`src/rtl/rpc2_ctrl_fifo_pkg.sv`:
```
// Shared RPC2 controller FIFO definitions: parameter range checks,
// clog2 helper and default AXI AW/W FIFO sizing.
`ifndef RPC2_CTRL_FIFO_PKG_SV
`define RPC2_CTRL_FIFO_PKG_SV

`define RPC2_FIFO_CHECK_RANGE(LBL, VAL, LO, HI) \
  if (((VAL) < (LO)) || ((VAL) > (HI))) begin : LBL \
    $error("rpc2 fifo: parameter %0d outside %0d..%0d", \
           (VAL), (LO), (HI)); \
  end

package rpc2_ctrl_fifo_pkg;

  localparam int AX_AW_FIFO_ADDR_BITS = 2;
  localparam int AX_AW_FIFO_WIDTH     = 48;
  localparam int AX_W_FIFO_ADDR_BITS  = 4;
  localparam int AX_W_FIFO_WIDTH      = 18;

  localparam int FIFO_ADDR_BITS_MIN = 1;
  localparam int FIFO_ADDR_BITS_MAX = 12;

  function automatic int clog2(input int v);
    int r;
    r = 0;
    for (int i = 0; i < 31; i++) begin
      if ((1 << i) < v) r = i + 1;
    end
    return r;
  endfunction

endpackage

`endif

```
`src/rtl/rpc2_ctrl_fifo_mem.sv`:
```
// Simple dual-port FIFO storage with a registered read port.
// Kept separate so a vendor RAM macro can replace it.
module rpc2_ctrl_fifo_mem
  import rpc2_ctrl_fifo_pkg::*;
#(
  parameter int DEPTH      = 16,
  parameter int DATA_WIDTH = 16,
  parameter int ADDR_W     = clog2(DEPTH)
) (
  input  logic                  clk,
  input  logic                  rst_n,
  input  logic                  wr_en,
  input  logic [ADDR_W-1:0]     wr_addr,
  input  logic [DATA_WIDTH-1:0] wr_data,
  input  logic                  rd_en,
  input  logic [ADDR_W-1:0]     rd_addr,
  output logic [DATA_WIDTH-1:0] rd_data
);

  logic [DATA_WIDTH-1:0] mem_q [DEPTH];
  logic [DATA_WIDTH-1:0] rd_data_q;

  // Storage is not reset; only the read register is.
  always_ff @(posedge clk) begin
    if (wr_en) mem_q[wr_addr] <= wr_data;
  end

  always_ff @(posedge clk or negedge rst_n) begin
    if (!rst_n) begin
      rd_data_q <= '0;
    end else if (rd_en) begin
      rd_data_q <= mem_q[rd_addr];
    end
  end

  assign rd_data = rd_data_q;

endmodule

```
`src/rtl/rpc2_ctrl_ax_fifo_stat.sv`:
```
// RPC2 AXI path FIFO with occupancy count, status flags and flush.
// RPC2_CTRL_AX_FIFO_ERR_EN adds sticky overflow/underflow outputs.
module rpc2_ctrl_ax_fifo_stat
  import rpc2_ctrl_fifo_pkg::*;
#(
  parameter int ADDR_BITS     = 4,
  parameter int DATA_WIDTH    = 16,
  parameter int AFULL_THRESH  = 12,
  parameter int AEMPTY_THRESH = 2
) (
  input  logic                  clk,
  input  logic                  rst_n,
  input  logic                  flush,
  input  logic                  wr_en,
  input  logic [DATA_WIDTH-1:0] wr_data,
  input  logic                  rd_en,
  output logic [DATA_WIDTH-1:0] rd_data,
  output logic                  full,
  output logic                  empty,
  output logic                  almost_full,
  output logic                  almost_empty,
  output logic [ADDR_BITS:0]    count
`ifdef RPC2_CTRL_AX_FIFO_ERR_EN
  ,
  output logic                  overflow,
  output logic                  underflow
`endif
);

  localparam int DEPTH = 1 << ADDR_BITS;
  localparam int PW    = ADDR_BITS + 1;

  `RPC2_FIFO_CHECK_RANGE(g_chk_addr_bits, ADDR_BITS,
                         FIFO_ADDR_BITS_MIN, FIFO_ADDR_BITS_MAX)
  `RPC2_FIFO_CHECK_RANGE(g_chk_afull, AFULL_THRESH, 1, DEPTH)
  `RPC2_FIFO_CHECK_RANGE(g_chk_aempty, AEMPTY_THRESH, 0, DEPTH - 1)

  localparam logic [PW-1:0] DEPTH_C = PW'(DEPTH);
  localparam logic [PW-1:0] AF_TH   = PW'(AFULL_THRESH);
  localparam logic [PW-1:0] AE_TH   = PW'(AEMPTY_THRESH);
  localparam logic [PW-1:0] ONE     = PW'(1);

  logic [PW-1:0] wr_ptr_q, wr_ptr_d;
  logic [PW-1:0] rd_ptr_q, rd_ptr_d;
  logic [PW-1:0] cnt_q, cnt_d;
  logic          full_q, full_d;
  logic          empty_q, empty_d;
  logic          af_q, af_d;
  logic          ae_q, ae_d;
  logic          wr_acc;
  logic          rd_acc;

  assign wr_acc = wr_en & ~full_q & ~flush;
  assign rd_acc = rd_en & ~empty_q & ~flush;

  always_comb begin
    wr_ptr_d = wr_ptr_q;
    rd_ptr_d = rd_ptr_q;
    cnt_d    = cnt_q;
    if (flush) begin
      wr_ptr_d = '0;
      rd_ptr_d = '0;
      cnt_d    = '0;
    end else begin
      if (wr_acc) wr_ptr_d = wr_ptr_q + ONE;
      if (rd_acc) rd_ptr_d = rd_ptr_q + ONE;
      cnt_d = cnt_q + {{ADDR_BITS{1'b0}}, wr_acc}
                    - {{ADDR_BITS{1'b0}}, rd_acc};
    end
    empty_d = (cnt_d == '0);
    full_d  = (cnt_d == DEPTH_C);
    af_d    = (cnt_d >= AF_TH);
    ae_d    = (cnt_d <= AE_TH);
  end

  always_ff @(posedge clk or negedge rst_n) begin
    if (!rst_n) begin
      wr_ptr_q <= '0;
      rd_ptr_q <= '0;
      cnt_q    <= '0;
      full_q   <= 1'b0;
      empty_q  <= 1'b1;
      af_q     <= 1'b0;
      ae_q     <= 1'b1;
    end else begin
      wr_ptr_q <= wr_ptr_d;
      rd_ptr_q <= rd_ptr_d;
      cnt_q    <= cnt_d;
      full_q   <= full_d;
      empty_q  <= empty_d;
      af_q     <= af_d;
      ae_q     <= ae_d;
    end
  end

  rpc2_ctrl_fifo_mem #(
    .DEPTH      (DEPTH),
    .DATA_WIDTH (DATA_WIDTH),
    .ADDR_W     (ADDR_BITS)
  ) u_mem (
    .clk     (clk),
    .rst_n   (rst_n),
    .wr_en   (wr_acc),
    .wr_addr (wr_ptr_q[ADDR_BITS-1:0]),
    .wr_data (wr_data),
    .rd_en   (rd_acc),
    .rd_addr (rd_ptr_q[ADDR_BITS-1:0]),
    .rd_data (rd_data)
  );

  assign full         = full_q;
  assign empty        = empty_q;
  assign almost_full  = af_q;
  assign almost_empty = ae_q;
  assign count        = cnt_q;

`ifdef RPC2_CTRL_AX_FIFO_ERR_EN
  logic ovf_q, ovf_d;
  logic udf_q, udf_d;

  // Flush wins over an error raised in the same cycle.
  always_comb begin
    ovf_d = ovf_q | (wr_en & full_q);
    udf_d = udf_q | (rd_en & empty_q);
    if (flush) begin
      ovf_d = 1'b0;
      udf_d = 1'b0;
    end
  end

  always_ff @(posedge clk or negedge rst_n) begin
    if (!rst_n) begin
      ovf_q <= 1'b0;
      udf_q <= 1'b0;
    end else begin
      ovf_q <= ovf_d;
      udf_q <= udf_d;
    end
  end

  assign overflow  = ovf_q;
  assign underflow = udf_q;
`endif

endmodule
```
`config.mk`:
```
export PLATFORM = asap7
export DESIGN_NAME = rpc2_ctrl_ax_fifo_stat
export DESIGN_NICKNAME = d
export VERILOG_FILES = /design/src/rtl/rpc2_ctrl_fifo_pkg.sv /design/src/rtl/rpc2_ctrl_fifo_mem.sv /design/src/rtl/rpc2_ctrl_ax_fifo_stat.sv
export SDC_FILE = /design/constraint.sdc
export NUM_CORES = 1
export LEC_CHECK = 0
export BUFFER_PORTS_ARGS = -buffer_cell BUFx2_ASAP7_75t_R
export CORE_ASPECT_RATIO = 1.25
export CORE_MARGIN = 1.2
export CORE_UTILIZATION = 35
export CORNER = BC
export DETAILED_ROUTE_END_ITERATION = 10
export REMOVE_ABC_BUFFERS = 1
export SYNTH_ARGS = -nofsm -noshare
export SYNTH_HDL_FRONTEND = slang
export SYNTH_SLANG_ARGS = --single-unit
```
`constraint.sdc`:
```
# times in ps, capacitances in fF
create_clock -name clk -period 246 [get_ports clk]
set_input_delay 24.6 -clock clk [delete_from_list [all_inputs] [get_ports clk]]
set_output_delay 24.6 -clock clk [all_outputs]
set_load 1 [all_outputs]
```
`asap7_excerpts/config.mk`:
```
# Excerpt of asap7/config.mk
# The design's config.mk overrides what is set with ?=.
export DONT_USE_CELLS          = *x1p*_ASAP7* *xp*_ASAP7*
export DONT_USE_CELLS          += SDF* ICG*
export PLACE_DENSITY ?= 0.60
export MIN_ROUTING_LAYER       ?= M2
export MIN_CLK_ROUTING_LAYER   ?= M4
export MAX_ROUTING_LAYER       ?= M7
```
`asap7_excerpts/tech.lef`:
```
# Excerpt of asap7/lef/asap7_tech_1x_201209.lef
LAYER M2
  TYPE ROUTING ;
  DIRECTION HORIZONTAL ;
  WIDTH 0.018 ;
  PITCH 0.045 0.036 ;
END M2
LAYER M3
  TYPE ROUTING ;
  DIRECTION VERTICAL ;
  PITCH 0.036 ;
  WIDTH 0.018 ;
END M3
LAYER M4
  TYPE ROUTING ;
  DIRECTION HORIZONTAL ;
  PITCH 0.048 ;
  WIDTH 0.024 ;
END M4
LAYER M5
  TYPE ROUTING ;
  DIRECTION VERTICAL ;
  PITCH 0.048 ;
  WIDTH 0.024 ;
END M5
LAYER M6
  TYPE ROUTING ;
  DIRECTION HORIZONTAL ;
  PITCH 0.064 ;
  WIDTH 0.032 ;
END M6
LAYER M7
  TYPE ROUTING ;
  DIRECTION VERTICAL ;
  PITCH 0.064 ;
  WIDTH 0.032 ;
  TYPE ROUTING ;
  DIRECTION VERTICAL ;
END M7
# Excerpt of asap7/lef/asap7sc7p5t_28_R_1x_220121a.lef
SITE asap7sc7p5t
  CLASS CORE ;
  SIZE 0.054 BY 0.270 ;
END asap7sc7p5t
```
`asap7_excerpts/setRC.tcl`:
```
# Excerpt of asap7/setRC.tcl
# Resistance in kohm and capacitance in fF, per um of wire. Final timing uses extracted values instead.
set_layer_rc -layer M2 -resistance 4.62311E-02 -capacitance 1.84542E-01
set_layer_rc -layer M3 -resistance 3.63251E-02 -capacitance 1.53955E-01
set_layer_rc -layer M4 -resistance 2.03083E-02 -capacitance 1.89434E-01
set_layer_rc -layer M5 -resistance 1.93005E-02 -capacitance 1.71593E-01
set_layer_rc -layer M6 -resistance 1.18619E-02 -capacitance 1.76146E-01
set_layer_rc -layer M7 -resistance 1.25311E-02 -capacitance 1.47030E-01
set_wire_rc -signal -resistance 3.23151E-02 -capacitance 1.73323E-01
set_wire_rc -clock -resistance 5.13971E-02 -capacitance 1.44549E-01
```
`asap7_excerpts/cells.lib`:
```
/* Excerpt of the cell library that the flow read, with its values unchanged. Cells: for some kinds
   of gate, the type with the most total area after synthesis (run 1). Some cells of the worst setup
   path after layout (run 1) are included. Delay tables are given for some arcs of that path, cut to
   the rows and columns near its slews and loads. Where several tables fit an arc's edges, the
   slowest sets its delay; tables that set no delay on this path are left out. All files have the
   units and conditions of the first. Everything else is left out. */
/* asap7/lib/NLDM/asap7sc7p5t_AO_RVT_FF_nldm_211120.lib.gz */
library (asap7sc7p5t_AO_RVT_FF_nldm_211120) {
  delay_model : table_lookup;
  capacitive_load_unit (1,ff);
  leakage_power_unit : "1pW";
  time_unit : "1ps";
  voltage_unit : "1V";
  nom_temperature : 0;
  nom_voltage : 0.77;
  operating_conditions (PVT_0P77V_0C) {
    process : 1;
    temperature : 0;
    voltage : 0.77;
  }
  lu_table_template (delay_template_7x7_x1) {
    variable_1 : input_net_transition;
    variable_2 : total_output_net_capacitance;
  }
  cell (AO21x1_ASAP7_75t_R) {
    area : 0.08748;
    leakage_power () {
      value : 82.0151;
    }
    pin (Y) {
      direction : output;
      function : "(A1 * A2) + (B)";
      timing () {
        related_pin : "A1";
        timing_sense : positive_unate;
        timing_type : combinational;
        cell_rise (delay_template_7x7_x1) {
          index_1 ("5, 10");
          index_2 ("1.44, 2.88");
          values ( \
            "14.5756, 18.6417", \
            "15.4555, 19.5162" \
          );
        }
      }
    }
    pin (A1) {
      direction : input;
      capacitance : 0.620008;
      rise_capacitance : 0.620008;
      fall_capacitance : 0.611597;
    }
    pin (A2) {
      direction : input;
      capacitance : 0.634173;
      rise_capacitance : 0.634173;
      fall_capacitance : 0.634001;
    }
    pin (B) {
      direction : input;
      capacitance : 0.634463;
      rise_capacitance : 0.626818;
      fall_capacitance : 0.634463;
    }
  }
}
/* asap7/lib/NLDM/asap7sc7p5t_OA_RVT_FF_nldm_211120.lib.gz */
library (asap7sc7p5t_OA_RVT_FF_nldm_211120) {
  cell (OA21x2_ASAP7_75t_R) {
    area : 0.10206;
    leakage_power () {
      value : 118.393;
    }
    pin (Y) {
      direction : output;
      function : "(A1 * B) + (A2 * B)";
    }
    pin (A1) {
      direction : input;
      capacitance : 0.618357;
      rise_capacitance : 0.61012;
      fall_capacitance : 0.618357;
    }
    pin (A2) {
      direction : input;
      capacitance : 0.64849;
      rise_capacitance : 0.64849;
      fall_capacitance : 0.648421;
    }
    pin (B) {
      direction : input;
      capacitance : 0.636321;
      rise_capacitance : 0.636321;
      fall_capacitance : 0.629252;
    }
  }
}
/* asap7/lib/NLDM/asap7sc7p5t_SIMPLE_RVT_FF_nldm_211120.lib.gz */
library (asap7sc7p5t_SIMPLE_RVT_FF_nldm_250407) {
  lu_table_template (delay_template_7x7) {
    variable_1 : input_net_transition;
    variable_2 : total_output_net_capacitance;
  }
  cell (AND2x2_ASAP7_75t_R) {
    area : 0.08748;
    cell_leakage_power : 91.3895;
    leakage_power () {
      value : 91.3895;
    }
    pin (Y) {
      direction : output;
      function : "(A * B)";
    }
    pin (A) {
      direction : input;
      capacitance : 0.565527;
      rise_capacitance : 0.565527;
      fall_capacitance : 0.554236;
    }
    pin (B) {
      direction : input;
      capacitance : 0.577011;
      rise_capacitance : 0.576139;
      fall_capacitance : 0.577011;
    }
  }
  cell (AND4x1_ASAP7_75t_R) {
    area : 0.10206;
    pin (Y) {
      direction : output;
      function : "(A * B * C * D)";
      timing () {
        related_pin : "A";
        timing_sense : positive_unate;
        timing_type : combinational;
        cell_rise (delay_template_7x7) {
          index_1 ("20, 40, 80");
          index_2 ("0.72, 1.44, 2.88");
          values ( \
            "22.7831, 25.654, 30.4707", \
            "26.5672, 29.4923, 34.4487", \
            "32.1184, 34.9977, 39.8546" \
          );
        }
      }
    }
    pin (A) {
      direction : input;
      capacitance : 0.65759;
      rise_capacitance : 0.656388;
      fall_capacitance : 0.65759;
    }
    pin (B) {
      direction : input;
      capacitance : 0.613859;
      rise_capacitance : 0.613859;
      fall_capacitance : 0.603316;
    }
    pin (C) {
      direction : input;
      capacitance : 0.612111;
      rise_capacitance : 0.612111;
      fall_capacitance : 0.600632;
    }
    pin (D) {
      direction : input;
      capacitance : 0.630056;
      rise_capacitance : 0.630056;
      fall_capacitance : 0.617848;
    }
  }
  cell (NOR2x1_ASAP7_75t_R) {
    area : 0.08748;
    cell_leakage_power : 45.8729;
    leakage_power () {
      value : 45.8729;
    }
    pin (Y) {
      direction : output;
      function : "(!A * !B)";
    }
    pin (A) {
      direction : input;
      capacitance : 1.08944;
      rise_capacitance : 1.05275;
      fall_capacitance : 1.08944;
    }
    pin (B) {
      direction : input;
      capacitance : 1.10419;
      rise_capacitance : 1.10419;
      fall_capacitance : 1.10223;
    }
  }
  cell (OR3x1_ASAP7_75t_R) {
    area : 0.08748;
    pin (Y) {
      direction : output;
      function : "(A) + (B) + (C)";
      timing () {
        related_pin : "C";
        timing_sense : positive_unate;
        timing_type : combinational;
        cell_rise (delay_template_7x7) {
          index_1 ("5, 10, 20");
          index_2 ("0.72, 1.44");
          values ( \
            "10.8984, 13.0172", \
            "12.4113, 14.5187", \
            "14.7393, 16.8763" \
          );
        }
      }
    }
    pin (A) {
      direction : input;
      capacitance : 0.653695;
      rise_capacitance : 0.653695;
      fall_capacitance : 0.652467;
    }
    pin (B) {
      direction : input;
      capacitance : 0.613187;
      rise_capacitance : 0.60146;
      fall_capacitance : 0.613187;
    }
    pin (C) {
      direction : input;
      capacitance : 0.646268;
      rise_capacitance : 0.633163;
      fall_capacitance : 0.646268;
    }
  }
  cell (XNOR2x2_ASAP7_75t_R) {
    area : 0.16038;
    pin (Y) {
      direction : output;
      function : "(A * B) + (!A * !B)";
      timing () {
        related_pin : "B";
        timing_sense : negative_unate;
        timing_type : combinational;
        when : "!A";
        cell_fall (delay_template_7x7) {
          index_1 ("10, 20");
          index_2 ("1.44, 2.88, 5.76");
          values ( \
            "25.7601, 28.3497, 32.6001", \
            "27.6704, 30.2613, 34.5213" \
          );
        }
      }
    }
    pin (A) {
      direction : input;
      capacitance : 1.08224;
      rise_capacitance : 1.07583;
      fall_capacitance : 1.08224;
    }
    pin (B) {
      direction : input;
      capacitance : 1.01434;
      rise_capacitance : 1.01434;
      fall_capacitance : 0.918217;
    }
  }
}
/* asap7/lib/NLDM/asap7sc7p5t_SEQ_RVT_FF_nldm_220123.lib */
library (asap7sc7p5t_SEQ_RVT_FF_nldm_220123) {
  cell (DFFHQNx1_ASAP7_75t_R) {
    area : 0.2916;
    leakage_power () {
      value : 150.698;
    }
    pin (QN) {
      direction : output;
      function : "IQN";
    }
    pin (CLK) {
      direction : input;
      capacitance : 0.52201;
      rise_capacitance : 0.517449;
      fall_capacitance : 0.52201;
    }
    pin (D) {
      direction : input;
      capacitance : 0.62135;
      rise_capacitance : 0.62135;
      fall_capacitance : 0.619256;
    }
    ff (IQN,IQNN) {
      clocked_on : "CLK";
      next_state : "!D";
    }
  }
}
```
Word-level counts from Yosys, hierarchy flattened

Memories as Yosys holds them, arrays and structs flattened. A register that Yosys moved wholly into a read port is not among the register bits.
Index checks and enable logic that the tools add are counted.
Widths: inputs -> output; s select.

Bits in writable memories: 256
Memories: 1
Register bits: 19
Input port bits: 21

Memories:

| name        | depth | width | read ports | clocked after memory_dff | wr ports | line                     | RTL |
|---|---|---|---|---|---|---|---|
| u_mem.mem_q | 16    | 16    | 1          | 1                        | 1        | rpc2_ctrl_fifo_mem.sv:20 | `logic [DATA_WIDTH-1:0] mem_q [DEPTH];` |

Equal/unequal tests: 1
Muxes and demuxes: 7
Add/subtract/negate cells: 4
Reductions and logical operators: 4
$lt $le $gt $ge: 2
Bitwise gates (word level): 7

Operators by type and width:

| cell                | number |
|---|---|
| $mux 5              | 5 |
| $add 5x1->5 const B | 2 |
| $add 5x1->5         | 1 |
| $eq 5x5->1 const B  | 1 |
| $ge 5x4->1 const B  | 1 |
| $le 5x2->1 const B  | 1 |
| $logic_not 5->1     | 1 |
| $sub 5x1->5         | 1 |
| $and 1x1->1         | 4 |
| $reduce_bool 2->1   | 2 |
| $not 1->1           | 3 |
| $mux 1              | 2 |
| $logic_not 1->1     | 1 |

Depth between registers and ports, before layout

Gate-level depths: netlist (run 1).

Word-level depth: 7
Depth in mapped cells: 10
Gate-level depth less buffers: 10

Modules after synthesis

Synthesis (run 1) repeated with hierarchy kept, for this count alone.

Cells, all modules: 1460
Area total of the unflattened synthesis: 192.121 µm²

Modules (own cells, without submodules):

| module                 | area an instance (µm²) | cells an instance | instances |
|---|---|---|---|
| rpc2_ctrl_fifo_mem     | 178.080                | 1361              | 1 |
| rpc2_ctrl_ax_fifo_stat | 14.041                 | 99                | 1 |

Worst setup path after synthesis (run 1)

Ideal clock, no wire load.

Kind: register -> register
Start: reg full_q (netlist: full)
End: reg full_q (netlist: full)
Period minus slack after synthesis: 257.0 ps
Slack: -11.0 ps
Cell stages (with the launch flop): 11
Arrival: 242.1 ps
Buffers on the path: 0
Data required time: 231.2 ps
Cells stage by stage: DFFASRHQNx1 > AND2x2 > XNOR2x2 > OR3x1 > FAx1 > INVx1 > AND4x1 > OR3x1 > AO21x1 > INVx1 > AND3x1

Longest elaborated chain between the ends: 7

RTL lines:

| element                  | line                         | RTL |
|---|---|---|
| start: declaration       | rpc2_ctrl_ax_fifo_stat.sv:46 | `logic full_q, full_d;` |
| start signal: assignment | rpc2_ctrl_ax_fifo_stat.sv:89 | `full_q <= full_d;` |
| $not 1->1                | rpc2_ctrl_ax_fifo_stat.sv:53 | `assign wr_acc = wr_en & ~full_q & ~flush;` |
| $and 1x1->1 (2 in a row) | rpc2_ctrl_ax_fifo_stat.sv:53 |  |
| $add 5x1->5              | rpc2_ctrl_ax_fifo_stat.sv:67 | `cnt_d = cnt_q + {{ADDR_BITS{1'b0}}, wr_acc}` |
| $sub 5x1->5              | rpc2_ctrl_ax_fifo_stat.sv:68 | `- {{ADDR_BITS{1'b0}}, rd_acc};` |
| $mux 5                   | rpc2_ctrl_ax_fifo_stat.sv:60 | `if (flush) begin` |
| named net cnt_d[4]       | rpc2_ctrl_ax_fifo_stat.sv:45 | `logic [PW-1:0] cnt_q, cnt_d;` |
| $eq 5x5->1               | rpc2_ctrl_ax_fifo_stat.sv:71 | `full_d = (cnt_d == DEPTH_C);` |
| named net full_d         | rpc2_ctrl_ax_fifo_stat.sv:46 |  |

The timed path passes the listed nets, and every way through them passes these cells.
A chain may end at the register's enable or synchronous reset.

Worst setup path in the final report (run 1)

Start: reg full_q (netlist: full)
End: reg ae_q (netlist: almost_empty)

Longest elaborated chain between the ends: 7

RTL lines:

| element                  | line                         | RTL |
|---|---|---|
| $not 1->1                | rpc2_ctrl_ax_fifo_stat.sv:53 |  |
| $and 1x1->1 (2 in a row) | rpc2_ctrl_ax_fifo_stat.sv:53 |  |
| $add 5x1->5              | rpc2_ctrl_ax_fifo_stat.sv:67 |  |
| $sub 5x1->5              | rpc2_ctrl_ax_fifo_stat.sv:68 |  |
| $mux 5                   | rpc2_ctrl_ax_fifo_stat.sv:60 |  |
| $le 5x2->1               | rpc2_ctrl_ax_fifo_stat.sv:73 | `ae_d = (cnt_d <= AE_TH);` |
| named net ae_d           | rpc2_ctrl_ax_fifo_stat.sv:49 | `logic ae_q, ae_d;` |
| end signal: assignment   | rpc2_ctrl_ax_fifo_stat.sv:84 | `ae_q <= 1'b1;` |
| end signal: assignment   | rpc2_ctrl_ax_fifo_stat.sv:92 | `ae_q <= ae_d;` |
| end: declaration         | rpc2_ctrl_ax_fifo_stat.sv:49 |  |

The timed path passes the listed nets, and every way through them passes these cells.

Use of the excerpt's cells after synthesis (run 1)

Cells by type:

| library cell     | number | total area (µm²) |
|---|---|---|
| DFFHQNx1         | 256    | 74.650 |
| AO21x1           | 324    | 28.344 |
| NOR2x1           | 205    | 17.933 |
| AND2x2           | 147    | 12.860 |
| OA21x2           | 71     | 7.246 |
| XNOR2x2          | 8      | 1.283 |
| OR3x1            | 12     | 1.050 |
| AND4x1           | 2      | 0.204 |
| other types (32) | 380    | 46.729 |
| all cells        | 1405   | 190.298 |

Worst setup path after layout (run 1), arc by arc

With extracted wires. A load is pins plus wire; the timer also models wire resistance, so a delay can differ from the table's value at that load.

Kind: register -> register
Clock arrival at the launching flip-flop: 65.1 ps

Arc by arc:

| library cell | pins    | edge in and out | wire delay to the input (ps) | input transition (ps) | load capacitance (fF) | arc delay (ps) |
|---|---|---|---|---|---|---|
| DFFASRHQNx1  | CLK->QN | rise->rise      | 0.0                          | 14.0                  | 1.52                  | 43.4 |
| AND2x2       | A->Y    | rise->rise      | 0.2                          | 18.9                  | 1.92                  | 18.0 |
| XNOR2x2      | B->Y    | rise->fall      | 0.1                          | 10.0                  | 1.70                  | 26.2 |
| OR3x1        | C->Y    | fall->fall      | 0.2                          | 9.3                   | 2.22                  | 25.3 |
| FAx1         | A->CON  | fall->rise      | 0.2                          | 16.7                  | 2.41                  | 25.8 |
| AND4x1       | A->Y    | rise->rise      | 0.1                          | 42.7                  | 1.86                  | 31.3 |
| OR3x1        | C->Y    | rise->rise      | 0.2                          | 18.1                  | 0.64                  | 14.0 |
| AO21x1       | A1->Y   | rise->rise      | 0.0                          | 6.8                   | 2.16                  | 16.9 |
| BUFx3        | A->Y    | rise->rise      | 0.1                          | 16.3                  | 1.45                  | 14.8 |
| AND3x1       | A->Y    | rise->rise      | 0.1                          | 6.5                   | 0.80                  | 16.7 |

Arrival: 298.6 ps
Data required time: 298.7 ps
Slack: 0.1 ps

==> flow_summary.json, run 1 <==
{
  "outcome": "finished clean",
  "path_type_of_the_worst_min_delay_path": "input pin to flip-flop",
  "setup_total_negative_slack_ps": 0,
  "max_clock_freq_mhz": 4070,
  "finish.net_count": 1502,
  "number_of_register_bits_inferred_by_synthesis": 289,
  "drt_first_pass_iters": 4,
  "route.layer.m2.wl_um": 1740,
  "fp.coreArea_um2": 533,
  "area_growth_pct": 8.14,
  "pin_count_of_the_biggest_net_entering_global_routing": 49,
  "cp_slowest_stage_delay_ps": 43,
  "detailedRoute.firstIterationViolations": 357,
  "p_int_uw": 4000,
  "transition_time_at_the_pin_with_the_least_slew_margin_ps": 119,
  "global_router_s_overall_resource_usage_pct": 7.40,
  "hold_viol_final": 0,
  "leakagePower_uw": 0.128,
  "ctsRootBufferMaster": "BUFx8_ASAP7_75t_R",
  "cellPowerDensity_nw_per_um2": 27400,
  "htree_levels": 1,
  "synth_largest_area_cell": "DFFHQNx1_ASAP7_75t_R",
  "crit_buf_inv": 1,
  "dr_wl_m4_um": 267,
  "via_count": 12400,
  "routed_wl_um": 4100,
  "multi_input_comb_area_um2": 91.8,
  "p_comb_share_pct": 31.5,
  "place_congestion": 0.533,
  "mean_cell_area_of_the_mapped_netlist_um2": 0.135,
  "finalWorstPathRequiredPeriod_ps": 246,
  "port_buffers": 45,
  "via_count_of_the_first_global_routing_pass": 11200,
  "critical-path-slowest-cell": "DFFASRHQNx1_ASAP7_75t_R",
  "design.die.area_um2": 662,
  "clock_skew_ps": 6.63,
  "initial_utilization_pct": 35.7,
  "worst_setup_path_end_kind": "flip-flop",
  "worst_r2r_startpoint": "full",
  "layout_setup_ws_ps": 0.0991,
  "synth-warning-count": 1,
  "std_cell_rows": 95,
  "clock-sinks": 289,
  "sequential_element_share_of_the_synthesized_area_pct": 45.8,
  "cts_tree": "done",
  "ios": 46,
  "path_delay_family": "simple AND/OR/NAND/NOR gates",
  "synth_common_cells": "AO21x1_ASAP7_75t_R, DFFHQNx1_ASAP7_75t_R, NOR2x1_ASAP7_75t_R",
  "critPathArrivalTime_ps": 299,
  "net-switching-power_uw": 1640,
  "critical_path_depth": 9,
  "place_hpwl_um": 2470,
  "clockPowerShare_pct": 22.7,
  "place_worst_setup_slack_ps": 0.453,
  "dieWidth_um": 23.3,
  "postSynth.asyncResetShare_pct": 11.4,
  "seqCellArea_um2": 87.2,
  "top_post_synthesis_cells_by_area": "DFFHQNx1_ASAP7_75t_R, AO21x1_ASAP7_75t_R, NOR2x1_ASAP7_75t_R",
  "yosys.area.top_type_share_pct": 39.2,
  "post_synth_instance_area_um2": 190,
  "detail_route.drc_violations": 0,
  "setup-violations-final": 0,
  "fin_crit_sh_pct": 100,
  "cts-buffers-inserted": 16,
  "drtAntennaViolNets": 0,
  "detail_route.wl_per_cell_um": 2.44,
  "worst-r2r-setup-slack_ps": 0.1,
  "worstSkewPairLatency_ps": 67,
  "hold_ws_ps": 2.24,
  "globalRoute.totalOverflow": 0,
  "cp-startpoint": "full",
  "cp_cell_sequence": "AND2x2, XNOR2x2, OR3x1, FAx1, AND4x1, OR3x1, AO21x1, BUFx3, AND3x1",
  "worstPathMaxFanout": 3,
  "die_h_um": 28.5,
  "rr_endpoint": "almost_empty",
  "synthCells": 1405,
  "max_cap_violations": 0,
  "post_route_cells_drive_above_1_share_pct": 28.2,
  "cts-root-to-sink-buffers": 3,
  "report.final.slew_viol_count": 0,
  "detailroute.wirelength.m3_um": 2030,
  "netlist-cell-type-count": 40,
  "grt_pass1_wl_um": 6250,
  "n_fill_cell": 2504,
  "timing.critical_path.to": "almost_empty",
  "yosysMostFrequentCell": "AO21x1_ASAP7_75t_R",
  "critical_path.startpoint_type": "flip-flop",
  "sequentialPowerShare_pct": 45.8,
  "slew-limit-headroom_pct": 62.7,
  "antenna_cells_inserted": 0,
  "drt-vias-per-instance": 7.38,
  "r2r.worst_path.cells": 9,
  "clk_transition_reported_paths_ps": 15,
  "largest_voltage_drop_on_the_vdd_net_v": 0.00694,
  "worst_ep_required_time_ps": 299,
  "switching_part_of_the_total_power_pct": 29.1,
  "criticalPathCategory": "flip-flop to flip-flop",
  "synth_flop_cell": "DFFHQNx1_ASAP7_75t_R",
  "grt_setup_unrepaired": "yes",
  "cp_common_cell": "OR3x1_ASAP7_75t_R"
}
power groups by stage:
| stage | Combinational [uW] | Sequential (uW) | Clock [uW] |
|---|---|---|---|
| 2_1_floorplan | 1400 | 2690 | 0 |
| 3_3_place_gp | 1750 | 2650 | 0 |
| 3_5_place_dp | 1750 | 2650 | 0 |
| 4_1_cts | 1780 | 2590 | 1300 |
| 5_1_grt | 1870 | 2610 | 1340 |
| 6_report | 1780 | 2590 | 1280 |
metal layers:
layer	vias up	GRT usage (%)	share of wire (%)
M7	-	0	0
M6	0	0	0
M5	0	1.18	1.6
M4	48	1.05	6.5
M3	518	15.7	49
M2	7005	17.8	42
M1	4835	-	-
flip-flops by register name, indices dropped and copies added (netlist names):
signal and count:
full 1, empty 1, rd_ptr_q 4, u_mem.rd_data 16, wr_ptr_q 4, almost_empty 1
almost_full 1, u_mem.mem_q 256, count 5
final cells by class:
type | count | area share, %
inverter | 39 | 0.878
sequential | 289 | 42.4
tie | 33 | 0.701
timing repair buffer | 138 | 5.72
clock inverter | 3 | 0.220
tap | 190 | 2.69
clock buffer | 25 | 2.84
multi-input combinational | 963 | 44.6
cells by family (layout without fill, tap and decap cells):
logic type                 Yosys count  count (layout)  synth area share, %
and+or+nand+nor                    478             478                 22.7
AOI/OAI and AO/OA                  475             475                 24.6
DFF                                289             289                 45.8
buffers and inverters              152             205                 5.98
xor gates and xnor gates             9               9                0.759
adders and majority gates            1               1                0.107
other                                1              33               0.0230
worst reg2reg max path, stage by stage (launching register included):
cell,delay (ps)
DFFASRHQNx1_ASAP7_75t_R,43
AND2x2_ASAP7_75t_R,18
XNOR2x2_ASAP7_75t_R,26
OR3x1_ASAP7_75t_R,25
FAx1_ASAP7_75t_R,26
AND4x1_ASAP7_75t_R,31
OR3x1_ASAP7_75t_R,14
AO21x1_ASAP7_75t_R,17
BUFx3_ASAP7_75t_R,15
AND3x1_ASAP7_75t_R,17
metrics by stage:
step	std cells	utilization (%)	cell area, um2	total power [uW]
3_5_place_dp	1612	36.8	196	4400
3_3_place_gp	1612	36.8	196	4390
6_report	1680	38.6	206	5650
4_1_cts	1677	38.5	205	5670
5_1_grt	1680	38.6	206	5820
2_1_floorplan	1324	-	182	4090
worst min-delay path by stage:
stage | startpoint | cells after the start | end | slack [ps]
2_1_floorplan | rst_n | 0 | almost_empty | -1
3_3_place_gp | u_mem.mem_q[8][14] | 2 | u_mem.mem_q[8][14] | 44
3_5_place_dp | u_mem.mem_q[8][14] | 2 | u_mem.mem_q[8][14] | 44
4_1_cts | rd_en | 4 | rd_ptr_q[1] | 0.05
5_1_grt | wr_data[1] | 3 | u_mem.mem_q[14][1] | 0.04
6_report | wr_data[0] | 3 | u_mem.mem_q[10][0] | 2
placed cells by master, fill, tap and decap left out, types with 2 or more instances in the layout:
master | Yosys | final
NAND2x1_ASAP7_75t_R | 80 | 79
BUFx6f_ASAP7_75t_R | 13 | 15
NOR2x1_ASAP7_75t_R | 205 | 205
BUFx8_ASAP7_75t_R | 0 | 3
DFFHQNx1_ASAP7_75t_R | 256 | 256
OR3x2_ASAP7_75t_R | 2 | 2
OA22x2_ASAP7_75t_R | 4 | 4
AO221x1_ASAP7_75t_R | 44 | 44
AOI22x1_ASAP7_75t_R | 6 | 6
AO22x1_ASAP7_75t_R | 15 | 15
AND4x1_ASAP7_75t_R | 2 | 2
AND3x1_ASAP7_75t_R | 9 | 9
NAND3x1_ASAP7_75t_R | 2 | 2
OAI21x1_ASAP7_75t_R | 5 | 5
OR2x2_ASAP7_75t_R | 2 | 2
TIEHIx1_ASAP7_75t_R | 1 | 33
XNOR2x2_ASAP7_75t_R | 8 | 8
BUFx3_ASAP7_75t_R | 20 | 42
AND5x1_ASAP7_75t_R | 2 | 2
INVx1_ASAP7_75t_R | 36 | 34
DFFASRHQNx1_ASAP7_75t_R | 33 | 33
BUFx16f_ASAP7_75t_R | 0 | 14
OR3x1_ASAP7_75t_R | 12 | 12
OA21x2_ASAP7_75t_R | 71 | 71
BUFx4f_ASAP7_75t_R | 3 | 2
INVx3_ASAP7_75t_R | 1 | 3
NOR2x2_ASAP7_75t_R | 3 | 3
AO21x1_ASAP7_75t_R | 324 | 324
OR4x1_ASAP7_75t_R | 2 | 2
OAI22x1_ASAP7_75t_R | 4 | 4
BUFx2_ASAP7_75t_R | 77 | 86
AND3x4_ASAP7_75t_R | 5 | 5
INVx2_ASAP7_75t_R | 2 | 4
AND2x2_ASAP7_75t_R | 147 | 147
OR5x1_ASAP7_75t_R | 2 | 2
timing repair:
action	4_1_cts	5_1_grt
gates resized for setup	1	1
endpoints found under the hold margin	286	3
hold buffers	35	1
setup endpoints to repair	1	4
setup buffers	2	2
pin swaps	1	0
(Power assumes the default switching activity.)
==> run 2, diff against run 1 <==
Clock period 246 ps to 200 ps, I/O delays scaled along.
==> run 2 against run 1 <==
Compared with the run above:
- the run now ends with setup timing unresolved
- routed wire length grew 22%
- power increased by 33%
- count of clock-buffer cells in the layout fell by 3
- flip-flop and latch count unchanged
- core utilization is 5.0 points higher
- hold slack barely moved
- combinational power grew 52%
- critical endpoint is now empty
- clock power is 23% higher
- sequential share of layout area shrank 4.9 points
- largest power group unchanged
- register-to-register slack got worse by 50 ps
==> flow_summary.json, run 2 (synthesis gave the netlist of run 1 again) <==
{
  "detailroute.wirelength.m3_um": 2540,
  "port_buffers": 45,
  "path_type_of_the_worst_min_delay_path": "input pin to async pin",
  "post_route_cells_drive_above_1_share_pct": 41.2,
  "max_cap_violations": 0,
  "sequentialPowerShare_pct": 42.9,
  "cts_tree": "done",
  "critical_path.startpoint_type": "flip-flop",
  "dieWidth_um": 23.3,
  "grt_setup_unrepaired": "yes",
  "htree_levels": 1,
  "clock-sinks": 289,
  "slew-limit-headroom_pct": 64.8,
  "fp.coreArea_um2": 533,
  "clk_transition_reported_paths_ps": 21,
  "via_count": 13600,
  "outcome": "finished with violations",
  "global_router_s_overall_resource_usage_pct": 7.58,
  "most-common-layout-cells": "AO21x1_ASAP7_75t_R, DFFHQNx1_ASAP7_75t_R, AND2x2_ASAP7_75t_R",
  "detail_route.wl_per_cell_um": 2.80,
  "via_count_of_the_first_global_routing_pass": 11400,
  "setup_total_negative_slack_ps": -6546,
  "final_core_utilization_pct": 43.6,
  "drt_first_pass_iters": 4,
  "critical-path-slowest-cell": "DFFASRHQNx1_ASAP7_75t_R",
  "leakagePower_uw": 0.166,
  "multi_input_comb_area_um2": 101,
  "switching_part_of_the_total_power_pct": 29.5,
  "path_delay_family": "simple AND/OR/NAND/NOR gates",
  "violations": "setup timing",
  "seqCellArea_um2": 87.2,
  "max_clock_freq_mhz": 4000,
  "ios": 46,
  "detailedRoute.firstIterationViolations": 371,
  "clockPowerShare_pct": 21.0,
  "layout_setup_ws_ps": -50.1,
  "worstSkewPairLatency_ps": 68,
  "worst_setup_path_end_kind": "flip-flop",
  "transition_time_at_the_pin_with_the_least_slew_margin_ps": 113,
  "route.layer.m2.wl_um": 1960,
  "globalRoute.totalOverflow": 0,
  "grt_pass1_wl_um": 6390,
  "finalPower_uw": 7490,
  "finalNonFillerCells": 1793,
  "fin_crit_sh_pct": 125,
  "final_common_cell": "AO21x1_ASAP7_75t_R",
  "antenna_cells_inserted": 0,
  "placed_cells": 1648,
  "n_fill_cell": 2490,
  "worstPathMaxFanout": 3,
  "die_h_um": 28.5,
  "number_of_flip_flops_in_the_largest_register": 256,
  "drt-vias-per-instance": 7.61,
  "max_flop_register": "u_mem.mem_q",
  "cts-root-to-sink-buffers": 3,
  "hold_viol_final": 0,
  "cp_slowest_stage_delay_ps": 46,
  "cellPowerDensity_nw_per_um2": 32200,
  "pin_count_of_the_biggest_net_entering_global_routing": 51,
  "cp_common_cell": "OR3x1_ASAP7_75t_R",
  "p_comb_share_pct": 36.1,
  "initial_utilization_pct": 35.7,
  "finalWorstPathRequiredPeriod_ps": 250,
  "dr_wl_m4_um": 405,
  "cts-buffers-inserted": 15,
  "cp_cell_sequence": "AND2x2, XNOR2x2, OR3x1, FAx1, AND4x1, OR3x1, AO21x1, BUFx3, AND3x1",
  "detail_route.drc_violations": 0,
  "place_hpwl_um": 2630,
  "area_growth_pct": 22.3,
  "design.die.area_um2": 662,
  "clock_skew_ps": 7.34,
  "drtAntennaViolNets": 0,
  "net-switching-power_uw": 2210,
  "criticalPathCategory": "flip-flop to flip-flop",
  "p_int_uw": 5280,
  "report.final.slew_viol_count": 0,
  "ctsRootBufferMaster": "BUFx8_ASAP7_75t_R",
  "routed_wl_um": 5010,
  "largest_voltage_drop_on_the_vdd_net_v": 0.0100,
  "finish.net_count": 1616,
  "critPathArrivalTime_ps": 301,
  "std_cell_rows": 95,
  "crit_buf_inv": 1,
  "worst_ep_required_time_ps": 251,
  "setup-violations-final": 274,
  "place_congestion": 0.542
}
## run 2: cell types whose count changed in the layout (fill, tap and decap cells not counted), moves of 6 or more
cell and change:
AND2x2_ASAP7_75t_R -15, AND2x4_ASAP7_75t_R +15, BUFx12f_ASAP7_75t_R +23, BUFx2_ASAP7_75t_R +13, BUFx3_ASAP7_75t_R +8, BUFx4f_ASAP7_75t_R +6
BUFx6f_ASAP7_75t_R +51, NAND2x1_ASAP7_75t_R -44, NAND2x2_ASAP7_75t_R +44, NOR2x1_ASAP7_75t_R -78, NOR2x2_ASAP7_75t_R +78
## run 2: metrics by stage
stage	hold slack (ps)	setup WS (ps)	instance area (um2)
after floorplan	-5.79	-537	182
after global placement	41.5	-47.5	202
after detailed placement	43.0	-46.1	202
after CTS	0.706	-46.2	213
after global routing	0.977	-54.0	233
final	2.27	-50.1	233
## run 2: worst paths after layout
check | start | end | slack (ps) | cells past startpoint
worst max-delay path | full | empty | -50 | 9
worst min-delay path | rst_n | almost_empty | 2 | 6
worst max register to register | full | empty | -50 | 9
worst min register to register | u_mem.mem_q[7][4] | u_mem.mem_q[7][4] | 45 | 2
max in group asynchronous | rst_n | u_mem.rd_data[7] | 141 | 6
min in group clk | wr_data[11] | u_mem.mem_q[4][11] | 3 | 6
## run 2: cell type report
cell class | count | area share, %
repair inverters | 1 | 0.0439
repair buffers | 251 | 12.8
well taps | 190 | 2.38
clock inverters | 4 | 0.157
multi-input cells | 964 | 43.3
inverters | 39 | 0.815
clock buffers | 22 | 2.41
tie cells | 33 | 0.620
flip-flops and latches | 289 | 37.5
## run 2: layer usage
layer / up-vias / share of wire [%] / global-route usage (%)
M7: - / 0 / 0
M5: 0 / 2.1 / 1.49
M3: 743 / 51 / 15.7
M4: 76 / 8.1 / 0.862
M6: 0 / 0 / 0
M2: 7761 / 39 / 18.6
M1: 5062 / - / -
## run 2: timing repair
item | 4_1_cts | 5_1_grt
hold buffers | 50 | 0
setup endpoints to repair | 26 | 187
setup buffers | 4 | 23
hold endpoints to repair | 292 | 0
resized for setup | 18 | 257
cloned | 2 | 43
pin swaps | 13 | 35
## run 2: worst register-to-register path, delay by kind of cell, from the launching register on
family	cells	stage delay, ps
simple gates	5	103
flops	1	46
fa+ha+maj	1	27
xor+xnor	1	26
compound gates	1	17
buf+inv	1	15
## run 2: power groups by stage
stage               logic, uW  clock network, uW  registers (uW)
finish                   2700               1570            3210
detailed placement       2240                  0            3250
global route             2810               1640            3230
floorplan                1720                  0            3300
global placement         2240                  0            3250
CTS                      2310               1580            3180
